[config.mk]
export PLATFORM = asap7
export DESIGN_NAME = data_memory_ws_flat
export DESIGN_NICKNAME = d
export VERILOG_FILES = /design/src/rtl/dmem_pkg.sv /design/src/rtl/data_memory_ws_if.sv /design/src/rtl/dmem_array.sv /design/src/rtl/data_memory_ws.sv /design/src/flat_wrapper.sv
export SDC_FILE = /design/constraint.sdc
export NUM_CORES = 1
export LEC_CHECK = 0
export BUFFER_PORTS_ARGS = -buffer_cell BUFx4_ASAP7_75t_R
export CAP_MARGIN = 15
export CELL_PAD_IN_SITES_DETAIL_PLACEMENT = 0
export CELL_PAD_IN_SITES_GLOBAL_PLACEMENT = 1
export CORE_ASPECT_RATIO = 1.2
export CORE_MARGIN = 3
export CORE_UTILIZATION = 29
export CORNER = WC
export DETAILED_ROUTE_END_ITERATION = 16
export PLACE_DENSITY_LB_ADDON = 0.1
export SLEW_MARGIN = 20
export SYNTH_ARGS = -nofsm -noshare
export SYNTH_HDL_FRONTEND = slang
export SYNTH_SLANG_ARGS = --single-unit
[constraint.sdc]
# times in ps, capacitances in fF
create_clock -name clk_i -period 1226 [get_ports clk_i]
set_clock_uncertainty 20 [all_clocks]
set_input_delay 183.9 -clock clk_i [delete_from_list [all_inputs] [get_ports clk_i]]
set_output_delay 183.9 -clock clk_i [all_outputs]
set_load 10 [all_outputs]
[src/rtl/dmem_pkg.sv]
// Shared types and helpers for the wait-state data memory.
package dmem_pkg;

  typedef enum logic [1:0] {IDLE, BUSY, DONE} state_t;

  // Ceiling log2, used at elaboration time to size the word index.
  function automatic int log2c(input int n);
    int r;
    r = 0;
    for (int i = 0; i < 31; i++)
      if ((1 << i) < n) r = i + 1;
    return r;
  endfunction

endpackage

[src/rtl/data_memory_ws_if.sv]
// Request/response bundle between the MEM stage and data_memory_ws.
// misalign_o exists only when DMEM_ALIGN_CHK_EN is defined.
interface data_memory_ws_if #(
  parameter int DATA_WIDTH = 32,
  parameter int ADDR_WIDTH = 32
);
  logic                    memRead_i;
  logic                    memWrite_i;
  logic [ADDR_WIDTH-1:0]   ALUOut_i;
  logic [DATA_WIDTH-1:0]   WriteData_i;
  logic [DATA_WIDTH/8-1:0] byteEn_i;
  logic [DATA_WIDTH-1:0]   ReadData_o;
  logic                    stall_o;
  logic                    done_o;
`ifdef DMEM_ALIGN_CHK_EN
  logic                    misalign_o;

  modport master (output memRead_i, memWrite_i, ALUOut_i, WriteData_i, byteEn_i,
                  input  ReadData_o, stall_o, done_o, misalign_o);
  modport slave  (input  memRead_i, memWrite_i, ALUOut_i, WriteData_i, byteEn_i,
                  output ReadData_o, stall_o, done_o, misalign_o);
`else
  modport master (output memRead_i, memWrite_i, ALUOut_i, WriteData_i, byteEn_i,
                  input  ReadData_o, stall_o, done_o);
  modport slave  (input  memRead_i, memWrite_i, ALUOut_i, WriteData_i, byteEn_i,
                  output ReadData_o, stall_o, done_o);
`endif
endinterface

[src/rtl/dmem_array.sv]
// Word RAM with per-byte write enables and a registered, resettable read port.
module dmem_array #(
  parameter int DATA_WIDTH = 32,
  parameter int DEPTH      = 32,
  parameter int IW         = 5
) (
  input  logic                    gclk,
  input  logic                    grst_n,
  input  logic [DATA_WIDTH/8-1:0] we,
  input  logic                    re,
  input  logic [IW-1:0]           idx,
  input  logic [DATA_WIDTH-1:0]   wdata,
  output logic [DATA_WIDTH-1:0]   rdata
);
  localparam int BW = DATA_WIDTH / 8;

  logic [DATA_WIDTH-1:0] mem [DEPTH];

  // Storage is deliberately not reset.
  always_ff @(posedge gclk) begin
    for (int b = 0; b < BW; b++)
      if (we[b]) mem[idx][b*8 +: 8] <= wdata[b*8 +: 8];
  end

  always_ff @(posedge gclk or negedge grst_n) begin
    if (!grst_n)  rdata <= '0;
    else if (re)  rdata <= mem[idx];
  end

endmodule

[src/rtl/data_memory_ws.sv]
// Data memory with LATENCY wait states: latches one request, stalls the
// pipeline until it completes, then pulses done_o. DMEM_ALIGN_CHK_EN adds misalign_o.
module data_memory_ws
  import dmem_pkg::*;
#(
  parameter int DATA_WIDTH = 32,
  parameter int DEPTH      = 32,
  parameter int ADDR_WIDTH = 32,
  parameter int LATENCY    = 2
) (
  input  logic             clk_i,
  input  logic             rst_i,
  data_memory_ws_if.slave  bus
);
  localparam int IW = log2c(DEPTH);
  localparam int BW = DATA_WIDTH / 8;

  state_t                state, state_nxt;
  logic [3:0]            cnt;
  logic                  op_wr;
  logic [IW-1:0]         idx;
  logic [DATA_WIDTH-1:0] wdata;
  logic [BW-1:0]         ben;
  logic                  mis_q;
  logic                  req, accept, finish;
  logic [BW-1:0]         arr_we;
  logic                  arr_re;
  logic                  unused_addr;

  assign req = bus.memRead_i | bus.memWrite_i;

  always_ff @(posedge clk_i or negedge rst_i) begin
    if (!rst_i) state <= IDLE;
    else        state <= state_nxt;
  end

  always_comb begin
    state_nxt   = state;
    accept      = 1'b0;
    finish      = 1'b0;
    bus.stall_o = 1'b0;
    bus.done_o  = 1'b0;
    unique case (state)
      IDLE: if (req) begin
        accept      = 1'b1;
        bus.stall_o = 1'b1;
        state_nxt   = BUSY;
      end
      BUSY: begin
        bus.stall_o = 1'b1;
        if (cnt == 4'd0) begin
          finish    = 1'b1;
          state_nxt = DONE;
        end
      end
      DONE: begin
        bus.done_o = 1'b1;
        state_nxt  = IDLE;
      end
      default: state_nxt = IDLE;
    endcase
  end

  // Misaligned accesses (when checked) run their full latency but touch nothing.
  assign arr_we = (finish && op_wr && !mis_q) ? ben : '0;
  assign arr_re = finish && !op_wr && !mis_q;

  always_ff @(posedge clk_i or negedge rst_i) begin
    if (!rst_i) begin
      cnt   <= '0;
      op_wr <= 1'b0;
      idx   <= '0;
      wdata <= '0;
      ben   <= '0;
    end else if (accept) begin
      cnt   <= 4'(LATENCY - 1);
      op_wr <= bus.memWrite_i;
      idx   <= bus.ALUOut_i[IW+1:2];
      wdata <= bus.WriteData_i;
      ben   <= bus.byteEn_i;
    end else if (state == BUSY && cnt != 4'd0) begin
      cnt   <= cnt - 4'd1;
    end
  end

`ifdef DMEM_ALIGN_CHK_EN
  always_ff @(posedge clk_i or negedge rst_i) begin
    if (!rst_i)      mis_q <= 1'b0;
    else if (accept) mis_q <= |bus.ALUOut_i[1:0];
  end
  assign bus.misalign_o = (state == DONE) && mis_q;
  assign unused_addr    = ^bus.ALUOut_i[ADDR_WIDTH-1:IW+2];
`else
  assign mis_q       = 1'b0;
  assign unused_addr = ^{bus.ALUOut_i[ADDR_WIDTH-1:IW+2], bus.ALUOut_i[1:0]};
`endif

  dmem_array #(
    .DATA_WIDTH (DATA_WIDTH),
    .DEPTH      (DEPTH),
    .IW         (IW)
  ) u_array (
    .gclk   (clk_i),
    .grst_n (rst_i),
    .we     (arr_we),
    .re     (arr_re),
    .idx    (idx),
    .wdata  (wdata),
    .rdata  (bus.ReadData_o)
  );

endmodule

[src/flat_wrapper.sv]
// flat-port wrapper written by rule: the top's interface ports become plain ports
module data_memory_ws_flat import dmem_pkg::*;
#(
  parameter int DATA_WIDTH = 32,
  parameter int DEPTH      = 32,
  parameter int ADDR_WIDTH = 32,
  parameter int LATENCY    = 2
)
  (clk_i, rst_i, bus_memRead_i, bus_memWrite_i, bus_ALUOut_i, bus_WriteData_i, bus_byteEn_i, bus_ReadData_o, bus_stall_o, bus_done_o);
  data_memory_ws_if #(.DATA_WIDTH(DATA_WIDTH), .ADDR_WIDTH(ADDR_WIDTH)) bus_i ();
  input  logic clk_i;
  input  logic rst_i;
  input wire logic [$bits(bus_i.memRead_i)-1:0] bus_memRead_i;
  input wire logic [$bits(bus_i.memWrite_i)-1:0] bus_memWrite_i;
  input wire logic [$bits(bus_i.ALUOut_i)-1:0] bus_ALUOut_i;
  input wire logic [$bits(bus_i.WriteData_i)-1:0] bus_WriteData_i;
  input wire logic [$bits(bus_i.byteEn_i)-1:0] bus_byteEn_i;
  output wire logic [$bits(bus_i.ReadData_o)-1:0] bus_ReadData_o;
  output wire logic [$bits(bus_i.stall_o)-1:0] bus_stall_o;
  output wire logic [$bits(bus_i.done_o)-1:0] bus_done_o;
  assign bus_i.memRead_i = bus_memRead_i;
  assign bus_i.memWrite_i = bus_memWrite_i;
  assign bus_i.ALUOut_i = bus_ALUOut_i;
  assign bus_i.WriteData_i = bus_WriteData_i;
  assign bus_i.byteEn_i = bus_byteEn_i;
  assign bus_ReadData_o = bus_i.ReadData_o;
  assign bus_stall_o = bus_i.stall_o;
  assign bus_done_o = bus_i.done_o;
  data_memory_ws #(.DATA_WIDTH(DATA_WIDTH), .DEPTH(DEPTH), .ADDR_WIDTH(ADDR_WIDTH), .LATENCY(LATENCY)) u_core (.clk_i(clk_i), .rst_i(rst_i), .bus(bus_i));
endmodule
== Yosys cells after proc, flatten, opt, wreduce, memory -nomap -nowiden ==
Memories as Yosys holds them, arrays and structs flattened. A register that Yosys moved wholly into a read port is not among the register bits.
Cells that the tools add are included.

* Add/sub/neg operators: 1
* Equal/unequal tests: 4
* Muxes and demuxes: 20
* Bitwise operators: 1
* Reduce and logical (&&, ||, !) cells: 10

{| class="wikitable"
|+ Operators by type and width
! kind !! number
|-
| two-way mux 1 bit || 13
|-
| two-way mux 4 bit || 3
|-
| zero test 4 bit || 1
|-
| two-way mux 2 bit || 2
|-
| != test 2 x 1 -> 1 bit, second input constant || 2
|-
| one-hot mux 2 bit (2 select lines) || 1
|-
| nonzero test 4 bit || 1
|-
| subtractor 4 x 1 -> 4 bit, second input constant || 1
|-
| logical AND 1 bit || 3
|-
| == test 2 x 1 -> 1 bit, second input constant || 1
|-
| == test 2 bit, second input constant || 1
|-
| zero test 1 bit || 2
|-
| zero test 2 bit || 1
|-
| one-hot mux 1 bit (2 select lines) || 1
|-
| AND reduction 2 bit || 1
|-
| nonzero test 2 bit || 1
|-
| bitwise OR 1 bit || 1
|}

* Bits in registers: 48
* Bits in writable memories: 1024
* Input bits: 72
* Output and inout port bits: 34
* Word-level logic and storage cells: 43
* Memories: 1

{| class="wikitable"
|+ Memory list
! name !! depth !! bits a word !! rd ports !! clocked after memory_dff !! write ports !! RTL line !! text
|-
| u_core.u_array.mem || 32 || 32 || 1 || 1 || 1 || dmem_array.sv:17 || <nowiki>logic [DATA_WIDTH-1:0] mem [DEPTH];</nowiki>
|}

== Depth between registers and ports, before layout ==
Gate-level depths: netlist of the first run.

* Depth after elaboration: 7
* Depth in mapped cells: 9
* Depth with buffers taken out: 5

== By module ==
From an unflattened synthesis of the first run, not the netlist that was laid out.

* Cell total of the unflattened synthesis: 5760
* Area total of the unflattened synthesis: 749.514 um^2

{| class="wikitable"
|+ Modules (own cells, without submodules)
! module !! instances !! cells an instance !! area each (um^2) !! seq. area each (um^2)
|-
| dmem_array || 1 || 5545 || 716.972 || 310.729
|-
| data_memory_ws || 1 || 215 || 32.543 || 18.196
|}

== Least setup slack after synthesis of the first run ==
No wires, ideal clock.

* Kind: in2out
* Start point: input port bus_memRead_i
* End point: output port bus_stall_o
* Data arrival time: 280.0 ps
* Required time: 1022.1 ps
* Slack: 742.1 ps
* Stages: 2
* Cells stage by stage: OR3x1 > AND2x2

* Cells in the longest elaborated chain, start to end: 3

{| class="wikitable"
|+ Ends and longest elaborated chain
! element !! RTL line !! text
|-
| from (decl) || flat_wrapper.sv:13 || <nowiki>input wire logic [$bits(bus_i.memRead_i)-1:0] bus_memRead_i;</nowiki>
|-
| bitwise OR 1 bit || data_memory_ws.sv:30 || <nowiki>assign req = bus.memRead_i | bus.memWrite_i;</nowiki>
|-
| two-way mux 1 bit || data_memory_ws.sv:44 || <nowiki>IDLE: if (req) begin</nowiki>
|-
| one-hot mux 1 bit (2 select lines) || data_memory_ws.sv:43 || <nowiki>unique case (state)</nowiki>
|-
| to (decl) || flat_wrapper.sv:19 || <nowiki>output wire logic [$bits(bus_i.stall_o)-1:0] bus_stall_o;</nowiki>
|}

Every way passes these cells.

==> results.toml, run 1 <==
[outcome]
run_status = "finished, final reports clean"

[clocking]
cts_setup_buffers = 0
max-clock-path-buffers = 3
holdBufCountCts = 0
cts.reportedPaths.clkPinSlew_ps = 21
clkLatencyLatePin_ps = 141
clkSinkCount = 1104
cts-buffers-inserted = 71
clock-root-buffer = "BUFx16f_ASAP7_75t_R"
post_cts.resized_instances = 0
cts_htree_levels = 3
cts_tree = "done"

[timing]
slew_headroom_pct = 23.1
period_share_pct = 72.1
worst_slack_ps = 342
final_max_slew_viol_count = 0
timing_worst_slew_pin_value_ps = 246
worst_hold_slack_ps = 40.4
rsz_0062_raised_after_global_routing = "no"
layout_min_cycle_time_ps = 884
maxClockFrequency_mhz = 1130
timing.final.setup_violations = 0
setup-tns-final_ps = 0
finalHoldViolations = 0

[synthesis]
synthDominantCellAreaShare_pct = 38.6
post_synth_instance_area_sq_um = 773
number_of_warnings_reported_in_the_yosys_synthesis_log = 1
post_synth_num_cell_types = 38
syn-mean-instance-area_sq_um = 0.136
yosysTopAreaCell = "DFFHQNx1_ASAP7_75t_R"
netlist_instances = 5678
synth-seq-cells = 1104
synth.top_cells.by_area = "DFFHQNx1_ASAP7_75t_R, AOI21x1_ASAP7_75t_R, AND3x1_ASAP7_75t_R"
synth_sequential_area_ratio_pct = 42.5

[setup_path]
critical_path.endpoint_type = "register"
cp.arrival_ps = 988
crit_type = "register to register"
critPathMaxStageDelay_ps = 148
category_of_the_worst_setup_path_launch_point = "register"
path_cells = "BUFx6f, CKINVDCx14, BUFx24, BUFx5, BUFx3, NAND2x1, OA211x2, OR5x1, OA31x2"
crit_family = "buffers and inverters"
critical-path-slowest-cell = "DFFASRHQNx1_ASAP7_75t_R"
critical_path.n_buffers_inverters = 5
required_ps = 1330
critPathMaxFanout = 48

[detailed_routing]
detail_route.iter0.violations = 944
detail_route.wl_per_cell_microns = 3.75
drc = 0
avgViaCountPerCell = 8.27
final_antenna_net_count = 0
drt_pre_antenna_iters = 4
drt_wl_total_microns = 23000
routed-via-count = 50800

[placement]
dpl.hpwl_microns = 14900
port_buffers = 78
detailedPlace.worstSlack_ps = 427
placed_area_sq_um = 771
globalplace.congestion = 0.557

[power]
power.ir.vdd_worst_mv = 1.41
fin_total_pwr_w = 0.00366
leakage_nw = 10300
power_density_mw_per_mm2 = 4490

[global_route]
grt_first_pass_wirelength_microns = 32200
gr-usage-all-layers_pct = 8.04
grt.overflow.total = 0
first_global_vias = 45100
maximum_number_of_pins_on_one_net_before_global_route_repair = 84

[job]
maxCapViolations = 0

[die]
floorplan.die.height_microns = 62.6
floorplan_core_area_sq_mm = 0.00264
floorplan.rows = 208
num_io_pins = 106
initial_core_util_pct = 29.2
design.die.area_sq_mm = 0.00333
die-width_microns = 53.1

[finish]
final_net_count = 5642
layout.cells.most_common_list = "DFFHQNx1_ASAP7_75t_R, AOI21x1_ASAP7_75t_R, AND3x1_ASAP7_75t_R"
sequential_cell_area_sq_um = 329
antenna_cells = 0
area.growth.synth_to_final_pct = 5.30
multi_input_area_sq_um = 390
layout_commonest_cell = "DFFHQNx1_ASAP7_75t_R"
finalInstanceArea_sq_um = 814
layout-drive-gt1-share_pct = 27.8
nFillCells = 12000

[hold_path]
hp-class = "primary input to async pin"
## report_power, final
part / internal, W / switching [W] / total [W]
sequential: 0.00118 / 0.000154 / 0.00134
clock: 0.000576 / 0.000327 / 0.000904
combinational: 0.000557 / 0.000847 / 0.00141
total: 0.00232 / 0.00133 / 0.00366
## cells in the mapped netlist, drive strengths merged
cell type,instances
OA21,178
NOR2,52
AOI21,919
AND4,14
OR3,3
AO32,49
OAI21,224
INV,271
TIEHI,1
XNOR2,1
DFFHQN,1024
AOI211,2
BUF,492
OA31,32
AND2,488
AND3,538
AO22,45
OR4,1
OA211,229
AO221,31
NAND2,527
OR5,32
AO21,216
DFFASRHQN,80
NOR3,1
OR2,227
NAND3,1
## layer usage
layer | routed length [microns] | vias to the layer above | GRT usage, %
M7 | 0 | - | 0
M5 | 293 | 0 | 0.968
M6 | 0 | 0 | 0
M2 | 10100 | 30000 | 19.4
M4 | 1100 | 181 | 1.36
M3 | 11500 | 1562 | 16.9
M1 | - | 19100 | -
## worst paths after layout
kind | start | endpoint | cells after the start | slack, ps
min reg2reg | u_core.u_array.mem[18][20] | u_core.u_array.mem[18][20] | 1 | 56
max | u_core.idx[1] | u_core.u_array.rdata[16] | 9 | 342
min in group clk_i | u_core.u_array.mem[18][20] | u_core.u_array.mem[18][20] | 1 | 56
min | rst_i | u_core.u_array.rdata[5] | 1 | 40
max reg2reg | u_core.idx[1] | u_core.u_array.rdata[16] | 9 | 342
max in group asynchronous | rst_i | u_core.idx[1] | 3 | 873
## worst register-to-register path: stages (launching register included)
cell                     delay [ps]
DFFASRHQNx1_ASAP7_75t_R         148
BUFx6f_ASAP7_75t_R               72
CKINVDCx14_ASAP7_75t_R           42
BUFx24_ASAP7_75t_R               64
BUFx5_ASAP7_75t_R               161
BUFx3_ASAP7_75t_R               159
NAND2x1_ASAP7_75t_R              24
OA211x2_ASAP7_75t_R              58
OR5x1_ASAP7_75t_R                83
OA31x2_ASAP7_75t_R               41
## metrics by stage
stage                     utilization (%)  cells
after floorplan                         -   5757
after global placement               29.1   5992
after detailed placement             29.1   6004
after CTS                            30.7   6135
after global routing                 30.8   6149
final                                30.8   6149
## cells by family (layout without fill, tap and decap cells)
logic type / count (synthesis) / in the layout / share of synthesized area [%]
xor gates and xnor gates: 1 / 1 / 0.0207
and+or+nand+nor: 1884 / 1884 / 21.8
other: 1 / 80 / 0.00566
buffers and inverters: 763 / 634 / 7.10
AOI/OAI and AO/OA: 1925 / 1925 / 28.5
DFF: 1104 / 1104 / 42.5
## sequential cells by signal (all words and copies together) (netlist names)
signal                cells
u_core.op_wr              1
u_core.ben                4
u_core.cnt                4
u_core.u_array.mem     1024
u_core.wdata             32
u_core.idx                5
u_core.state              2
u_core.u_array.rdata     32
## layout make-up
cell class | instances | area share, %
clock buffer | 119 | 4.92
clock inverter | 12 | 0.145
inverter | 271 | 1.51
multi-input combinational | 3810 | 47.8
sequential | 1104 | 40.4
tap | 521 | 1.87
tie | 80 | 0.430
timing repair buffer | 232 | 2.91
Power figures use the tool's default switching activity.
==> run 2: changes to the inputs <==
- ABC_AREA: not set -> 1
- clock period: 1226 -> 900 ps (I/O delays scaled with it)
==> results.toml, run 2 <==
[setup_path]
required_ps = 1004
category_of_the_worst_setup_path_launch_point = "register"
crit_type = "register to register"
cp.arrival_ps = 841
critPathMaxFanout = 23
worstSetupStartpoint = "u_core.idx[1]"
r2r-start = "u_core.idx[1]"
critical_path.endpoint_type = "register"

[clocking]
cts_htree_levels = 3
cts_tree = "done"
cts.reportedPaths.clkPinSlew_ps = 22
clkSinkCount = 1104
max-clock-path-buffers = 3
clkLatencyLatePin_ps = 140
clock-root-buffer = "BUFx16f_ASAP7_75t_R"
cts-buffers-inserted = 72

[synthesis]
synth_sequential_area_ratio_pct = 39.5
synth-seq-cells = 1104
synth.top_cells.by_count = "NAND2x1_ASAP7_75t_R, OAI21x1_ASAP7_75t_R, DFFHQNx1_ASAP7_75t_R, INVx1_ASAP7_75t_R, AOI21x1_ASAP7_75t_R"
syn-mean-instance-area_sq_um = 0.128
yosysTopAreaCell = "DFFHQNx1_ASAP7_75t_R"
post_synth_instance_area_sq_um = 833
synthDominantCellAreaShare_pct = 35.9
synth-async-reset-ratio_pct = 7.25
netlist_instances = 6516
synth.top_cells.by_area = "DFFHQNx1_ASAP7_75t_R, OAI21x1_ASAP7_75t_R, NAND2x1_ASAP7_75t_R"
number_of_warnings_reported_in_the_yosys_synthesis_log = 1
yosys.cell_count.top_type = "NAND2x1_ASAP7_75t_R"
synthFlopType = "DFFHQNx1_ASAP7_75t_R"
post_synth_num_cell_types = 29

[detailed_routing]
drc = 0
final_antenna_net_count = 0
detail_route.iter0.violations = 521
routed-via-count = 51400
drt_pre_antenna_iters = 3
drt_wl_total_microns = 22200
detail_route.wl_per_cell_microns = 3.14
avgViaCountPerCell = 7.28

[hold_path]
hp-class = "primary input to register"
hold_path.startpoint = "bus_ALUOut_i[4]"

[timing]
period_share_pct = 81.9
slew_headroom_pct = 21.5
timing.final.setup_violations = 0
rsz_0062_raised_after_global_routing = "no"
setup-tns-final_ps = 0
timing_worst_slew_pin_value_ps = 251
maxClockFrequency_mhz = 1360
layout_min_cycle_time_ps = 737
finalHoldViolations = 0
worst_hold_slack_ps = 29.2
final_max_slew_viol_count = 0

[job]
maxCapViolations = 0

[power]
fin_total_pwr_w = 0.00466
power_density_mw_per_mm2 = 5320
leakage_nw = 11100
power.ir.vdd_worst_mv = 3.52

[global_route]
grt_first_pass_wirelength_microns = 31300
grt-busiest-layer = "M2"
maximum_number_of_pins_on_one_net_before_global_route_repair = 60
use_m4_pct = 1.38
gr-usage-all-layers_pct = 7.33
first_global_vias = 46100
m3_usage_pct = 15.9
grt.overflow.total = 0
global_route.usage.m2_pct = 16.9

[finish]
antenna_cells = 0
final_net_count = 6536
layout_commonest_cell = "NAND2x1_ASAP7_75t_R"
layout-drive-gt1-share_pct = 10.4
reg.largest.list = "u_core.u_array.mem (1024), u_core.u_array.rdata (32), u_core.wdata (32)"
largest_reg_flops = 1024
area.growth.synth_to_final_pct = 5.07
largest-register = "u_core.u_array.mem"
layout.cells.most_common_list = "NAND2x1_ASAP7_75t_R, OAI21x1_ASAP7_75t_R, DFFHQNx1_ASAP7_75t_R"

[die]
die-width_microns = 54.9
floorplan_core_area_sq_mm = 0.00285
initial_core_util_pct = 29.2
floorplan.rows = 216
floorplan.die.height_microns = 64.7
num_io_pins = 106
design.die.area_sq_mm = 0.00355

[placement]
port_buffers = 78
dpl.hpwl_microns = 14100
globalplace.congestion = 0.543

[outcome]
run_status = "finished, final reports clean"
## run 2: final timing paths
kind / cells after the start / slack (ps) / to
max: 6 / 163 / u_core.u_array.mem[5][20]
min: 2 / 29 / u_core.idx[2]
max reg2reg: 6 / 163 / u_core.u_array.mem[5][20]
min reg2reg: 2 / 72 / u_core.u_array.mem[9][22]
max in group asynchronous: 4 / 649 / u_core.wdata[9]
min in group asynchronous: 3 / 40 / u_core.ben[3]
## run 2: where the power goes
| group | internal (W) | switching (W) | leakage [nW] |
|---|---|---|---|
| logic | 0.000494 | 0.00134 | 7370 |
| registers | 0.00152 | 0.0000890 | 2870 |
| clock network | 0.000757 | 0.000451 | 876 |
## run 2: cell families (layout without fill, tap and decap cells)
logic type | count (synthesis) | after routing | share of synthesized area (%)
other | 1 | 80 | 0.00525
AOI/OAI and AO/OA | 1990 | 1990 | 28.2
DFF | 1104 | 1104 | 39.5
buffers and inverters | 1440 | 1368 | 10.5
and+or+nand+nor | 1981 | 1981 | 21.8
## run 2: metal layers
layer  routed length, microns  part of all wire, %
M3                      11400                   51
M4                       1030                  4.6
M2                       9440                   43
M5                        334                  1.5
M7                          0                    0
M6                          0                    0
## run 2: worst max-delay path, cell delays in order, from the launching register on
cell                     delay, ps
DFFASRHQNx1_ASAP7_75t_R        137
INVx4_ASAP7_75t_R               86
NOR2x1_ASAP7_75t_R             113
AND2x2_ASAP7_75t_R             128
NAND2x1_ASAP7_75t_R            137
BUFx2_ASAP7_75t_R               71
OAI21x1_ASAP7_75t_R             17
## run 2: per-stage QoR
| stage | instance area (sq um) | worst slack, ps | utilization [%] | cells |
|---|---|---|---|---|
| final | 875 | 163 | 30.7 | 7064 |
| after global routing | 875 | 132 | 30.7 | 7064 |
| after CTS | 873 | 150 | 30.6 | 7054 |
| after detailed placement | 829 | 164 | 29.1 | 6882 |
| after global placement | 828 | 171 | 29.1 | 6872 |
| after floorplan | 836 | 378 | - | 6595 |
## run 2: area by class of cell
class | instances | area [sq um]
timing repair buffer | 277 | 27.3
clock inverter | 17 | 2.03
inverter | 958 | 42.2
sequential | 1104 | 329
clock buffer | 116 | 38.7
tie | 80 | 3.50
fill | 13200 | 1980
tap | 541 | 15.8
multi-input combinational | 3971 | 417
## run 2: repair_timing
item                                   in CTS  in global routing
resized for setup                           0                  0
setup buffers                               0                  0
hold buffers                               39                  0
endpoints found under the hold margin      73                  0
==> run 3: changes to the inputs <==
- clock period: 900 -> 760 ps (I/O delays scaled with it)
==> results.toml, run 3 (synthesized netlist as in run 2, its figures left out) <==
[outcome]
run_status = "finished, final reports clean"

[die]
initial_core_util_pct = 29.2
floorplan_core_area_sq_mm = 0.00285
die-width_microns = 54.9
num_io_pins = 106
floorplan.die.height_microns = 64.7
floorplan.rows = 216
design.die.area_sq_mm = 0.00355

[detailed_routing]
drc = 0
detail_route.wl_per_cell_microns = 3.08
drt_wl_total_microns = 22000
detail_route.iter0.violations = 542
routed-via-count = 51500
final_antenna_net_count = 0
avgViaCountPerCell = 7.22
drt_pre_antenna_iters = 5

[setup_path]
critPathMaxFanout = 31
critical_path.n_buffers_inverters = 4
worst-r2r-setup-slack_ps = 71
critical-path-slowest-cell = "DFFASRHQNx1_ASAP7_75t_R"
crit_family = "buffers and inverters"
cp.arrival_ps = 769
path_cells = "BUFx5, BUFx6f, BUFx16f, BUFx16f, OR2x2, AOI21x1, OAI21x1, NAND3x1, NOR2x1, AOI21x1"
category_of_the_worst_setup_path_launch_point = "register"
critPathMaxStageDelay_ps = 156
critical_path.endpoint_type = "register"
crit_type = "register to register"
required_ps = 840

[finish]
largest-register = "u_core.u_array.mem"
reg.largest.list = "u_core.u_array.mem (1024), u_core.u_array.rdata (32), u_core.wdata (32)"
final_util_pct = 30.9
layout-drive-gt1-share_pct = 11.4
antenna_cells = 0
final_net_count = 6620
layout_commonest_cell = "NAND2x1_ASAP7_75t_R"
largest_reg_flops = 1024
area.growth.synth_to_final_pct = 5.83
layout.cells.most_common_list = "NAND2x1_ASAP7_75t_R, OAI21x1_ASAP7_75t_R, DFFHQNx1_ASAP7_75t_R"

[timing]
setup-tns-final_ps = 0
finalHoldViolations = 0
final_max_slew_viol_count = 0
slew_headroom_pct = 26.9
maxClockFrequency_mhz = 1450
period_share_pct = 90.7
layout_min_cycle_time_ps = 689
timing_worst_slew_pin_value_ps = 234
rsz_0062_raised_after_global_routing = "no"
timing.final.setup_violations = 0

[global_route]
gr-usage-all-layers_pct = 7.30
first_global_vias = 46700
grt_first_pass_wirelength_microns = 31300
grt.overflow.total = 0
maximum_number_of_pins_on_one_net_before_global_route_repair = 69

[power]
power.ir.vdd_worst_mv = 3.04
leakage_nw = 11200
power_density_mw_per_mm2 = 6260

[clocking]
cts-buffers-inserted = 72
clkLatencyLatePin_ps = 138
cts.reportedPaths.clkPinSlew_ps = 22
max-clock-path-buffers = 3
clock-root-buffer = "BUFx16f_ASAP7_75t_R"
cts_tree = "done"
cts_setup_buffers = 0
cts_htree_levels = 3
clkSinkCount = 1104

[placement]
dpl.hpwl_microns = 14200
globalplace.congestion = 0.544
port_buffers = 78

[hold_path]
hp-class = "primary input to register"

[job]
maxCapViolations = 0
[run 3: cell type report]
| class | count | area, sq um |
|---|---|---|
| fill | 13400 | 1970 |
| multi-input combinational | 3971 | 417 |
| sequential | 1104 | 329 |
| inverter | 958 | 42.2 |
| clock buffer | 116 | 38.6 |
| timing repair buffer | 361 | 34.3 |
| tap | 541 | 15.8 |
| tie | 80 | 3.50 |
| clock inverter | 9 | 1.46 |
[run 3: final timing paths]
check | end | depth (start not counted) | start
worst min register to register | u_core.cnt[1] | 1 | u_core.cnt[1]
max in group asynchronous | u_core.wdata[5] | 4 | rst_i
worst max register to register | u_core.u_array.rdata[21] | 10 | u_core.idx[0]
min in group asynchronous | u_core.cnt[2] | 4 | rst_i
worst max-delay path | u_core.u_array.rdata[21] | 10 | u_core.idx[0]
worst min-delay path | u_core.idx[0] | 2 | bus_ALUOut_i[2]
[run 3: worst register-to-register path: stages, from the launching register on]
cell and delay [ps]:
DFFASRHQNx1_ASAP7_75t_R 156, BUFx5_ASAP7_75t_R 90, BUFx6f_ASAP7_75t_R 64, BUFx16f_ASAP7_75t_R 46, BUFx16f_ASAP7_75t_R 59, OR2x2_ASAP7_75t_R 71
AOI21x1_ASAP7_75t_R 22, OAI21x1_ASAP7_75t_R 28, NAND3x1_ASAP7_75t_R 43, NOR2x1_ASAP7_75t_R 31, AOI21x1_ASAP7_75t_R 23
[run 3: where the power goes]
group          switching (W)  leakage (nW)  internal (W)
clock network       0.000521           864      0.000891
logic                0.00158          7520      0.000602
registers           0.000106          2870       0.00180
total                0.00221         11200       0.00329
[run 3: what timing repair did]
| item | CTS | global route |
|---|---|---|
| hold buffers | 80 | 0 |
| endpoints found under the hold margin | 67 | 0 |
| gates resized for setup | 0 | 0 |
[run 3: metal layers]
layer	part of all wire [%]	wire [microns]	vias to the layer above	track usage (%)
M7	0	0	-	0
M6	0	0	0	0
M5	1.5	320	0	0.884
M4	3.9	859	179	1.18
M3	51	11300	1179	15.9
M2	43	9490	29800	17.1
M1	-	-	20400	-
[run 3: metrics by stage]
stage	hold slack, ps	total power [W]	area, sq um	cells	worst slack [ps]
2_1_floorplan	65.8	0.00376	836	6595	238
3_3_place_gp	70.8	0.00416	832	6920	87.7
3_5_place_dp	71.6	0.00417	833	6922	92.5
4_1_cts	3.15	0.00557	879	7127	79.8
5_1_grt	12.0	0.00574	881	7140	39.6
6_report	22.1	0.00551	881	7140	70.9
